### src/rtl/fifo_sync_pkg.sv
// ---------------------------------------------------------------------------
// fifo_sync_pkg
//
// Purpose:
//   Shared definitions for the parametrised synchronous FIFO. This package
//   holds the following items:
//     - calcCountWidth : width of the occupancy counter for a given depth.
//       The counter must represent 0..DEPTH inclusive, so it needs one bit
//       more than the pointers.
//     - isPowerOfTwo   : used by the top level to reject illegal depths at
//       elaboration time.
//     - thresholdsLegal: range check for the almost-full/almost-empty levels.
//     - fifoOp_t       : the kind of access accepted on a clock edge. It
//       drives the count update.
//
// Ports: none (package).
// ---------------------------------------------------------------------------
package fifo_sync_pkg;

    // The kind of access that was accepted on this edge.
    typedef enum logic [1:0] {
        OP_IDLE  = 2'b00,
        OP_READ  = 2'b01,
        OP_WRITE = 2'b10,
        OP_BOTH  = 2'b11
    } fifoOp_t;

    // Number of bits needed to hold an occupancy of 0..depth.
    function automatic int calcCountWidth(input int depth);
        return $clog2(depth) + 1;
    endfunction

    // True when value is a positive power of two.
    function automatic bit isPowerOfTwo(input int value);
        return (value >= 1) && ((value & (value - 1)) == 0);
    endfunction

    // almost_full must be reachable and non-trivial (1..depth).
    // almost_empty must leave room below full (0..depth-1).
    function automatic bit thresholdsLegal(input int depth,
                                           input int afLevel,
                                           input int aeLevel);
        return (afLevel >= 1) && (afLevel <= depth) &&
               (aeLevel >= 0) && (aeLevel <= depth - 1);
    endfunction

endpackage : fifo_sync_pkg

### src/rtl/fifo_sync_ram.sv
// ---------------------------------------------------------------------------
// fifo_sync_ram
//
// Purpose:
//   This is the DEPTH x WIDTH storage array of the FIFO. It has one write port
//   and one synchronous read port. The array itself is never reset, so a
//   synthesis tool can map it to block or distributed RAM. Only the read
//   data register is cleared by reset. A read and a write to the same
//   address on the same edge return the old contents (read-before-write).
//   The FIFO relies on this when it is full and both reads and writes.
//
// Ports:
//   clk       in  clock, rising edge
//   rst       in  synchronous active-high reset, clears o_rdData only
//   i_wrEn    in  write strobe
//   i_wrAddr  in  write address
//   i_wrData  in  write data
//   i_rdEn    in  read strobe. When low, o_rdData holds its value.
//   i_rdAddr  in  read address
//   o_rdData  out registered read data
// ---------------------------------------------------------------------------
module fifo_sync_ram #(
    parameter  int WIDTH = 8,
    parameter  int DEPTH = 8,
    localparam int AW    = $clog2(DEPTH)
) (
    input  logic             clk,
    input  logic             rst,
    input  logic             i_wrEn,
    input  logic [AW-1:0]    i_wrAddr,
    input  logic [WIDTH-1:0] i_wrData,
    input  logic             i_rdEn,
    input  logic [AW-1:0]    i_rdAddr,
    output logic [WIDTH-1:0] o_rdData
);

    logic [WIDTH-1:0] r_mem [DEPTH];
    logic [WIDTH-1:0] r_rdData;

    // Storage array. This block has no reset, so the array can map onto
    // RAM primitives.
    always_ff @(posedge clk) begin
        if (i_wrEn) begin
            r_mem[i_wrAddr] <= i_wrData;
        end
    end

    // Read data register. Reset gives a defined output word after power-up.
    // When no read is requested, the last word stays on the output.
    always_ff @(posedge clk) begin
        if (rst) begin
            r_rdData <= '0;
        end else if (i_rdEn) begin
            r_rdData <= r_mem[i_rdAddr];
        end
    end

    assign o_rdData = r_rdData;

endmodule : fifo_sync_ram

### src/rtl/fifo_sync_param.sv
// ---------------------------------------------------------------------------
// fifo_sync_param
//
// Purpose:
//   This is a parametrised single-clock FIFO. It has the following features:
//     - registered read data with a one-cycle valid pulse
//     - an occupancy count
//     - programmable almost-full and almost-empty flags
//     - sticky overflow and underflow error flags
//     - a synchronous flush
//   Storage lives in fifo_sync_ram. This level owns the pointers, the count,
//   the status flags and valid.
//
// Parameters:
//   WIDTH     data word width (>= 1)
//   DEPTH     number of entries (power of two, >= 2)
//   AF_LEVEL  almost_full when count >= AF_LEVEL  (1..DEPTH)
//   AE_LEVEL  almost_empty when count <= AE_LEVEL (0..DEPTH-1)
//
// Ports:
//   clk           in   clock, rising edge
//   rst           in   synchronous active-high reset
//   clr           in   synchronous flush (data_out is kept)
//   data_in       in   write data
//   w_en          in   write request
//   r_en          in   read request
//   data_out      out  registered read data
//   valid         out  data_out holds a word read on the last edge
//   empty         out  count == 0
//   full          out  count == DEPTH
//   almost_empty  out  count <= AE_LEVEL
//   almost_full   out  count >= AF_LEVEL
//   count         out  occupancy 0..DEPTH
//   overflow      out  sticky: a write was rejected
//   underflow     out  sticky: a read was rejected
// ---------------------------------------------------------------------------
module fifo_sync_param
    import fifo_sync_pkg::*;
#(
    parameter  int WIDTH    = 8,
    parameter  int DEPTH    = 8,
    parameter  int AF_LEVEL = DEPTH - 1,
    parameter  int AE_LEVEL = 1,
    localparam int CW       = calcCountWidth(DEPTH)
) (
    input  logic             clk,
    input  logic             rst,
    input  logic             clr,
    input  logic [WIDTH-1:0] data_in,
    input  logic             w_en,
    input  logic             r_en,
    output logic [WIDTH-1:0] data_out,
    output logic             valid,
    output logic             empty,
    output logic             full,
    output logic             almost_empty,
    output logic             almost_full,
    output logic [CW-1:0]    count,
    output logic             overflow,
    output logic             underflow
);

    localparam int PW = $clog2(DEPTH);

    localparam logic [CW-1:0] DEPTH_C = CW'(DEPTH);
    localparam logic [CW-1:0] AF_C    = CW'(AF_LEVEL);
    localparam logic [CW-1:0] AE_C    = CW'(AE_LEVEL);

    // Elaboration-time legality checks. An illegal configuration stops the
    // build instead of producing a FIFO that misbehaves quietly.
    generate
        if (WIDTH < 1) begin : g_badWidth
            $error("fifo_sync_param: WIDTH must be at least 1");
        end
        if (!isPowerOfTwo(DEPTH) || (DEPTH < 2)) begin : g_badDepth
            $error("fifo_sync_param: DEPTH must be a power of two and at least 2");
        end
        if (!thresholdsLegal(DEPTH, AF_LEVEL, AE_LEVEL)) begin : g_badLevels
            $error("fifo_sync_param: AF_LEVEL must be 1..DEPTH and AE_LEVEL 0..DEPTH-1");
        end
    endgenerate

    logic [PW-1:0] r_wrPtr;
    logic [PW-1:0] r_rdPtr;
    logic [CW-1:0] r_count;
    logic          r_valid;
    logic          r_empty;
    logic          r_full;
    logic          r_almostEmpty;
    logic          r_almostFull;
    logic          r_overflow;
    logic          r_underflow;

    logic          w_flush;
    logic          w_rdOk;
    logic          w_wrOk;
    logic          w_wrReject;
    logic          w_rdReject;
    fifoOp_t       w_op;
    logic [CW-1:0] w_countNext;
    logic [WIDTH-1:0] w_rdData;

    // Reset and flush both discard any access requested in the same cycle.
    // Gating the accept terms with w_flush means the RAM and the pointers
    // cannot see a stray write or read while a flush happens.
    assign w_flush = rst | clr;

    // A read needs data to be present. A write needs room, unless a read
    // frees a slot on the same edge. When the FIFO is empty, a simultaneous
    // read is still rejected because there is no write-through path.
    assign w_rdOk     = ~w_flush & r_en & ~r_empty;
    assign w_wrOk     = ~w_flush & w_en & (~r_full | r_en);
    assign w_wrReject = ~w_flush & w_en & ~w_wrOk;
    assign w_rdReject = ~w_flush & r_en & r_empty;

    // Classify the accepted access and derive the next occupancy. Read and
    // write together leave the count unchanged. The flags below are
    // computed from this value, so they match the count after the edge.
    always_comb begin
        w_op        = OP_IDLE;
        w_countNext = r_count;
        case ({w_wrOk, w_rdOk})
            2'b10:   w_op = OP_WRITE;
            2'b01:   w_op = OP_READ;
            2'b11:   w_op = OP_BOTH;
            default: w_op = OP_IDLE;
        endcase
        case (w_op)
            OP_WRITE: w_countNext = r_count + CW'(1);
            OP_READ:  w_countNext = r_count - CW'(1);
            default:  w_countNext = r_count;
        endcase
    end

    // Pointers, count, valid and the status flags. Reset and flush clear
    // the same state here. The only difference between them is data_out,
    // which lives in the RAM's read register and is cleared by rst alone.
    // Pointers wrap naturally because DEPTH is a power of two.
    always_ff @(posedge clk) begin
        if (rst || clr) begin
            r_wrPtr       <= '0;
            r_rdPtr       <= '0;
            r_count       <= '0;
            r_valid       <= 1'b0;
            r_empty       <= 1'b1;
            r_full        <= 1'b0;
            r_almostEmpty <= 1'b1;
            r_almostFull  <= (AF_LEVEL == 0);
            r_overflow    <= 1'b0;
            r_underflow   <= 1'b0;
        end else begin
            if (w_wrOk) begin
                r_wrPtr <= r_wrPtr + PW'(1);
            end
            if (w_rdOk) begin
                r_rdPtr <= r_rdPtr + PW'(1);
            end
            r_count       <= w_countNext;
            r_valid       <= w_rdOk;
            r_empty       <= (w_countNext == '0);
            r_full        <= (w_countNext == DEPTH_C);
            r_almostEmpty <= (w_countNext <= AE_C);
            r_almostFull  <= (w_countNext >= AF_C);
            r_overflow    <= r_overflow | w_wrReject;
            r_underflow   <= r_underflow | w_rdReject;
        end
    end

    // Storage. The read port register supplies data_out directly.
    fifo_sync_ram #(
        .WIDTH (WIDTH),
        .DEPTH (DEPTH)
    ) u_ram (
        .clk      (clk),
        .rst      (rst),
        .i_wrEn   (w_wrOk),
        .i_wrAddr (r_wrPtr),
        .i_wrData (data_in),
        .i_rdEn   (w_rdOk),
        .i_rdAddr (r_rdPtr),
        .o_rdData (w_rdData)
    );

    assign data_out     = w_rdData;
    assign valid        = r_valid;
    assign empty        = r_empty;
    assign full         = r_full;
    assign almost_empty = r_almostEmpty;
    assign almost_full  = r_almostFull;
    assign count        = r_count;
    assign overflow     = r_overflow;
    assign underflow    = r_underflow;

endmodule : fifo_sync_param

### config.mk
export PLATFORM = ihp-sg13g2
export DESIGN_NAME = fifo_sync_param
export DESIGN_NICKNAME = d
export VERILOG_FILES = /design/src/rtl/fifo_sync_pkg.sv /design/src/rtl/fifo_sync_ram.sv /design/src/rtl/fifo_sync_param.sv
export SDC_FILE = /design/constraint.sdc
export NUM_CORES = 1
export LEC_CHECK = 0
export ABC_AREA = 1
export BUFFER_PORTS_ARGS = -buffer_cell sg13g2_buf_2
export CORE_MARGIN = 20
export CORE_UTILIZATION = 53
export DETAILED_ROUTE_END_ITERATION = 16
export GPL_TIMING_DRIVEN = 0
export PLACE_DENSITY = 0.83
export REMOVE_ABC_BUFFERS = 1
export SKIP_CTS_REPAIR_TIMING = 1
export SLEW_MARGIN = 20
export SYNTH_ARGS = -nofsm -noshare
export SYNTH_HDL_FRONTEND = slang
export SYNTH_SLANG_ARGS = --single-unit
### constraint.sdc
create_clock -name clk -period 1.2 [get_ports clk]
set_input_delay 0.24 -clock clk [delete_from_list [all_inputs] [get_ports clk]]
set_output_delay 0.24 -clock clk [all_outputs]
set_load 0.01 [all_outputs]
==> flow_summary.ini, run 1 <==
[cts]
h-tree-depth = 4
cts_made_buffers = 17
clockRootBuffer = buf_4
clock_sinks = 89
worstSkewPairLatency_ps = 340
clkTransAtPathRegs_ps = 40
tritoncts = built
clockBufferDepth = 2

[routing]
drc = 0
wl_per_cell_um = 26.1
num_vias = 4032
dr.pass1.iters = 4
routed-wl-metal4_um = 1530
wirelength_um = 17400
wl_metal2_um = 8980
drt_iter0_markers = 229
via_per_inst = 6.04
ant_nets = 0
metal3_length_um = 6880

[yosys]
syn-cell-area_mm2 = 0.00752
yosysWarnings = 1
synth_top_cells_by_area = dfrbpq_1, nand2_1, o21ai_1
synth.distinct_cells = 23
yosysSeqAreaShare_pct = 58.0
synth-seq-cells = 89
synth.top_cell.area_share_pct = 58.0
synth_cells = 463
synth_area_leader_cell = dfrbpq_1
synth_area_per_cell_um2 = 16.2

[worst_setup_path]
criticalPathCategory = reg -> reg
rrSetupSlack_ps = -100
crit_fanout = 5
cp-end-kind = flop
worstPathRequired_ps = 1420
crit_path_start_kind = flop
crit_arrival_ps = 1530

[die]
taps = 0
design.core.area_mm2 = 0.0134
ios = 32
rows = 30
start_util_pct = 55.9
die-area_mm2 = 0.0253
die_y_um = 159
die_w_um = 159

[sta]
fin_crit_sh_pct = 109
drv_fanout = 1
setup_ws_ps = -105
rsz0062_at_grt = yes
min_period_ps = 1300
setup_viol = 5
worst_pin_slew_ps = 251
finalHoldViolations = 0
fin_worst_skew_ps = 4.78
slew_viol_final = 0
fmax_mhz = 766
maxSlewHeadroom_pct = 90.0

[power_and_ir_drop]
vdd_drop_max_v = 0.0150
p_per_area_mw_per_mm2 = 639
power_leakage_nw = 309
finalPower_mw = 6.21

[cells_and_area]
fin_nets = 675
regArea_mm2 = 0.00437
area_growth_pct = 29.3
multiInputGateArea_mm2 = 0.00283
finalCoreUtilization_pct = 72.3
final_cell_mix = nand2_1, tiehi, dfrbpq_1
final_common_cell = nand2_1
nFillCells = 534
diodes = 0
layout-drive-gt1-share_pct = 18.3

[global_routing]
grt_max_degree = 17
grt_usage_pct = 8.05
grt_pass1_wl_um = 23200
grt_pass1_vias = 3503
antenna_found_initial = 0
grt_overflow = 0

[placed_design]
io_buffers = 31
place_congestion = 0.484
dp_hpwl_um = 11100
dpl_worst_slack_ps = -705

[min_path]
hold_path.class = in -> reg

[run_status]
violations = fanout limit, setup timing
status = finished with violations

[job]
cap_violations = 0
==> flip-flops by register name, indices dropped and copies added, names as in the netlist <==
register        count
almost_full         1
r_rdPtr             3
almost_empty        1
u_ram.o_rdData      8
full                1
count               4
underflow           1
empty               1
valid               1
u_ram.r_mem        64
r_wrPtr             3
overflow            1
==> stage by stage <==
step / cell area, um2 / hold WS (ps) / cells / setup TNS (ps)
5_1_grt: 9720 / 69.6 / 667 / -2030
4_1_cts: 8910 / 81.4 / 622 / -16690
2_1_floorplan: 7950 / 266 / 533 / -214
6_report: 9720 / 94.0 / 667 / -393
3_3_place_gp: 8230 / 271 / 564 / -34070
3_5_place_dp: 8480 / 279 / 598 / -37530
==> power breakdown <==
group / total (mW) / internal (mW) / switching [mW]
sequential: 4.15 / 4.12 / 0.0312
clock: 1.80 / 1.02 / 0.774
combinational: 0.255 / 0.0986 / 0.157
total: 6.21 / 5.24 / 0.961
==> critical path, cell delays in order (launching register included) <==
cell and delay (ps):
dfrbpq_2 190, nand2_2 50, nand2_2 110, nor2_2 90, nand4_1 180, buf_2 140, inv_1 50, nand2_1 60
nand2_2 50, nor2b_2 130, nand2_1 70, nor2_1 60
==> metal layers <==
metal	vias up	global-route usage, %	share of wire (%)
Metal5	-	0	0.17
Metal4	10	0.605	8.8
Metal1	1920	-	-
Metal2	1863	20.1	52
Metal3	239	12.5	39
==> worst paths after layout <==
check,start,endpoint,cells past startpoint
min reg2reg,underflow,underflow,2
max,full,full,11
min,r_en,underflow,3
max reg2reg,full,full,11
==> logic make-up after synthesis <==
| group | count (synthesis) | share of synthesized area [%] |
|---|---|---|
| DFF | 89 | 58.0 |
| xor gates and xnor gates | 2 | 0.386 |
| other | 1 | 0.0965 |
| and+or+nand+nor | 226 | 24.6 |
| buffers and inverters | 47 | 4.90 |
| AOI/OAI and AO/OA | 98 | 12.0 |
==> layout make-up <==
class                   instances  share of cell area [%]
multi-input cells             326                    29.2
clock buffers                  17                    4.03
clock inverters                 7                   0.392
repair buffers                110                    13.1
flip-flops and latches         89                    44.9
inverters                      29                    1.74
tie cells                      89                    6.65
==> synth_stat cells <==
cell type / n
a21oi_1: 34
a21oi_2: 1
a22oi_1: 3
buf_1: 9
buf_2: 1
buf_4: 6
buf_8: 2
dfrbpq_1: 89
inv_1: 28
inv_2: 1
nand2_1: 101
nand2_2: 8
nand2b_1: 33
nand3_1: 50
nand4_1: 1
nor2_1: 24
nor2_2: 3
nor2b_1: 1
nor3_1: 4
nor3_2: 1
o21ai_1: 60
tiehi: 1
xnor2_1: 2
Power figures use the tool's default switching activity.
==> inputs of run 2 (changes only) <==
CORE_UTILIZATION = 61   (was 53)
PLACE_DENSITY = 0.9   (was 0.83)
clock period = 1.51 ns   (was 1.2 ns; I/O delays follow)
==> flow_summary.ini, run 2 (synthesized netlist as in run 1, its figures left out) <==
[cts]
clkTransAtPathRegs_ps = 30
clockBufferDepth = 2
worstSkewPairLatency_ps = 340
tritoncts = built
h-tree-depth = 4
clock_sinks = 89
clockRootBuffer = buf_4
cts_made_buffers = 17

[cells_and_area]
final_cell_mix = nand2_1, tiehi, dfrbpq_1
design_area_mm2 = 0.00897
area_growth_pct = 19.4
fin_nets = 631
regArea_mm2 = 0.00436
diodes = 0
final_common_cell = nand2_1
layout-drive-gt1-share_pct = 12.5
top_register = u_ram.r_mem
nFillCells = 520
largest_reg_flops = 64
multiInputGateArea_mm2 = 0.00279

[worst_setup_path]
worstPathCellList = nand2_1 -> nand3_1 -> buf_4 -> nor3_2 -> inv_2 -> nor2_2 -> buf_1 -> buf_2 -> nor2_1 -> a21oi_1
crit_arrival_ps = 1650
critPathTopFamily = buffers and inverters
crit_path_start_kind = flop
crit_path_top_delay_cell = buf_1
criticalPathCategory = reg -> reg
cp-end-kind = flop
worstPathRequired_ps = 1720
crit_fanout = 8
cp_num_buf_inv = 4
max_stage_delay_ps = 220

[sta]
hold_slack_ps = 173
setup_viol = 0
slew_viol_final = 0
fmax_mhz = 693
worst_pin_slew_ps = 269
fin_worst_skew_ps = 2.95
finalHoldViolations = 0
fin_crit_sh_pct = 95.6
maxSlewHeadroom_pct = 89.3
min_period_ps = 1440
drv_fanout = 1

[placed_design]
place_congestion = 0.483
post_dp_cell_area_mm2 = 0.00848
io_buffers = 31
dp_hpwl_um = 11100

[die]
start_util_pct = 64.3
die_y_um = 151
die-area_mm2 = 0.0228
taps = 0
design.core.area_mm2 = 0.0117
die_w_um = 151
ios = 32
rows = 28

[power_and_ir_drop]
pwr-share-seq_pct = 67.8
swShare_pct = 14.7
power_leakage_nw = 214
p_int_mw = 4.15
vdd_drop_max_v = 0.00774
comb_power_share_pct = 3.6
p_per_area_mw_per_mm2 = 543
power_switching_mw = 0.713
p_clk_share_pct = 28.6
finalPower_mw = 4.87

[routing]
ant_nets = 0
drc = 0
wl_per_cell_um = 23.9
via_per_inst = 5.88
dr.pass1.iters = 4
wirelength_um = 14900
drt_iter0_markers = 190
num_vias = 3662

[global_routing]
grt_pass1_vias = 3517
grt_pass1_wl_um = 23100
grt_max_degree = 17
antenna_found_initial = 0
grt_overflow = 0
grt_usage_pct = 9.27

[run_status]
status = finished with violations
violations = fanout limit

[min_path]
hold_path.class = in -> reg

[job]
cap_violations = 0
-- run 2: power by group through the flow --
stage                     sequential [mW]  clock (mW)  combinational (mW)
after floorplan                      3.33           0               0.122
after global placement               3.33           0               0.158
after detailed placement             3.33           0               0.168
after CTS                            3.30        1.41               0.169
after global routing                 3.30        1.50               0.201
final                                3.30        1.39               0.177
-- run 2: cell type report --
class                      count  share of cell area (%)
sequential                    89                    48.6
multi-input combinational    326                    31.1
tie                           89                    7.20
timing repair buffer          66                    6.53
clock buffer                  17                    4.37
inverter                      29                    1.78
clock inverter                 7                   0.425
-- run 2: final timing paths --
path / cells past startpoint / slack, ps / end / startpoint
max: 10 / 70 / u_ram.r_mem[7][4] / full
min: 3 / 170 / underflow / r_en
max reg2reg: 10 / 70 / u_ram.r_mem[7][4] / full
min reg2reg: 2 / 290 / u_ram.r_mem[0][2] / u_ram.r_mem[0][2]
-- run 2: worst register-to-register path: stages (launching register included) --
cell and delay (ps):
dfrbpq_1 190, nand2_1 80, nand3_1 110, buf_4 120
nor3_2 130, inv_2 60, nor2_2 110, buf_1 220
buf_2 190, nor2_1 50, a21oi_1 60
-- run 2: layer usage --
layer / routed length [um] / up-vias / track usage [%]
Metal5: 0 / - / 0
Metal4: 1090 / 0 / 0.144
Metal3: 6110 / 164 / 13.6
Metal2: 7690 / 1669 / 24.7
Metal1: - / 1829 / -
-- run 2: stage by stage --
stage          TNS (ps)  cells  utilization [%]  worst slack (ps)
6_report              0    623             76.8              67.1
5_1_grt           -38.1    623             76.8             -13.8
4_1_cts           -2400    622             76.2              -303
3_5_place_dp     -16070    598             72.5              -550
3_3_place_gp     -14250    564             70.4              -360
2_1_floorplan         0    533                -               168
==> inputs of run 3 (changes only) <==
CORE_UTILIZATION = 55   (was 61)
CTS_CLUSTER_SIZE = 7   (was unset)
PLACE_DENSITY = 0.83   (was 0.9)
==> flow_summary.ini, run 3 (synthesized netlist as in run 1, its figures left out) <==
[routing]
ant_nets = 0
drt_iter0_markers = 267
via_per_inst = 5.74
wl_per_cell_um = 23.9
wirelength_um = 14900
drc = 0
dr.pass1.iters = 4
num_vias = 3573

[cells_and_area]
multiInputGateArea_mm2 = 0.00279
final_cell_mix = nand2_1, tiehi, dfrbpq_1
design_area_mm2 = 0.00895
final_cell_count_no_fill = 623
area_growth_pct = 19.1
layout-drive-gt1-share_pct = 12.4
top_register = u_ram.r_mem
final_common_cell = nand2_1
regArea_mm2 = 0.00436
fin_nets = 631
largest_reg_flops = 64
diodes = 0
nFillCells = 639

[placed_design]
place_congestion = 0.461
io_buffers = 31
dp_hpwl_um = 11100
post_dp_cell_area_mm2 = 0.00848
dpl.cell_count = 598

[die]
design.core.area_mm2 = 0.0132
die_y_um = 157
start_util_pct = 56.8
taps = 0
die_w_um = 157
ios = 32
rows = 30
die-area_mm2 = 0.0246

[global_routing]
grt_pass1_wl_um = 22900
grt_max_degree = 17
grt_usage_pct = 8.47
grt_overflow = 0
grt_pass1_vias = 3504
antenna_found_initial = 0

[worst_setup_path]
cp-end-kind = flop
crit_arrival_ps = 1650
crit_fanout = 8
criticalPathCategory = in -> reg
crit_path_start_kind = input pin
worstPathRequired_ps = 1710

[power_and_ir_drop]
power_leakage_nw = 310
comb_power_share_pct = 3.7
pwr-share-seq_pct = 67.4
vdd_drop_max_v = 0.00781
power_switching_mw = 0.742
p_int_mw = 4.15
swShare_pct = 15.2
p_clk_share_pct = 29.0
p_per_area_mw_per_mm2 = 547

[cts]
clock_sinks = 89
worstSkewPairLatency_ps = 340
clockBufferDepth = 2
clkTransAtPathRegs_ps = 40
clockRootBuffer = buf_4
h-tree-depth = 4
tritoncts = built
cts_made_buffers = 17

[sta]
worst_pin_slew_ps = 231
setup_viol = 0
hold_slack_ps = 155
fin_crit_sh_pct = 95.9
min_period_ps = 1450
maxSlewHeadroom_pct = 90.8
fmax_mhz = 691
finalHoldViolations = 0
fin_worst_skew_ps = 2.17
drv_fanout = 1
setup_tns_ps = 0
slew_viol_final = 0

[run_status]
violations = fanout limit
status = finished with violations

[min_path]
hold_path.class = in -> reg

[job]
cap_violations = 0
[run 3: worst paths after layout]
| path | slack, ps | cells past startpoint | start | endpoint |
|---|---|---|---|---|
| worst max-delay path | 60 | 11 | rst | u_ram.r_mem[7][4] |
| worst min-delay path | 160 | 3 | w_en | overflow |
| worst min register to register | 280 | 2 | underflow | underflow |
| worst max register to register | 70 | 10 | full | u_ram.r_mem[7][4] |
[run 3: layer usage]
metal,vias to the layer above,track usage [%],routed length (um)
Metal1,1827,-,-
Metal2,1577,22.0,7760
Metal3,164,12.4,5990
Metal4,5,0.623,1120
Metal5,-,0,44
[run 3: critical path, cell delays in order]
cell     delay (ps)
buf_2            80
nor2_2          160
nand3_1         160
buf_4           120
nor3_2          130
inv_2            60
nor2_2          100
buf_2           170
buf_1           200
nor2_1           70
a21oi_1          90
[run 3: power by group through the flow]
| stage | Combinational, mW | Sequential, mW | Clock [mW] |
|---|---|---|---|
| final | 0.179 | 3.30 | 1.42 |
| after global routing | 0.203 | 3.30 | 1.53 |
| after CTS | 0.172 | 3.30 | 1.45 |
| after detailed placement | 0.169 | 3.33 | 0 |
| after global placement | 0.158 | 3.33 | 0 |
| after floorplan | 0.122 | 3.33 | 0 |
[run 3: final cells by class]
class	count	share of cell area, %
Sequential cell	89	48.7
Multi-Input combinational cell	326	31.1
Tie cell	89	7.21
Timing Repair Buffer	66	6.34
Clock buffer	17	4.38
Inverter	29	1.78
Clock inverter	7	0.426
[run 3: through the flow]
step                setup WS (ps)  power [mW]  util [%]
global route                -19.0        5.03      67.7
finish                       61.8        4.90      67.7
global placement             -361        3.49      62.2
CTS                          -217        4.91      67.3
floorplan                     168        3.45         -
detailed placement           -504        3.50      64.1
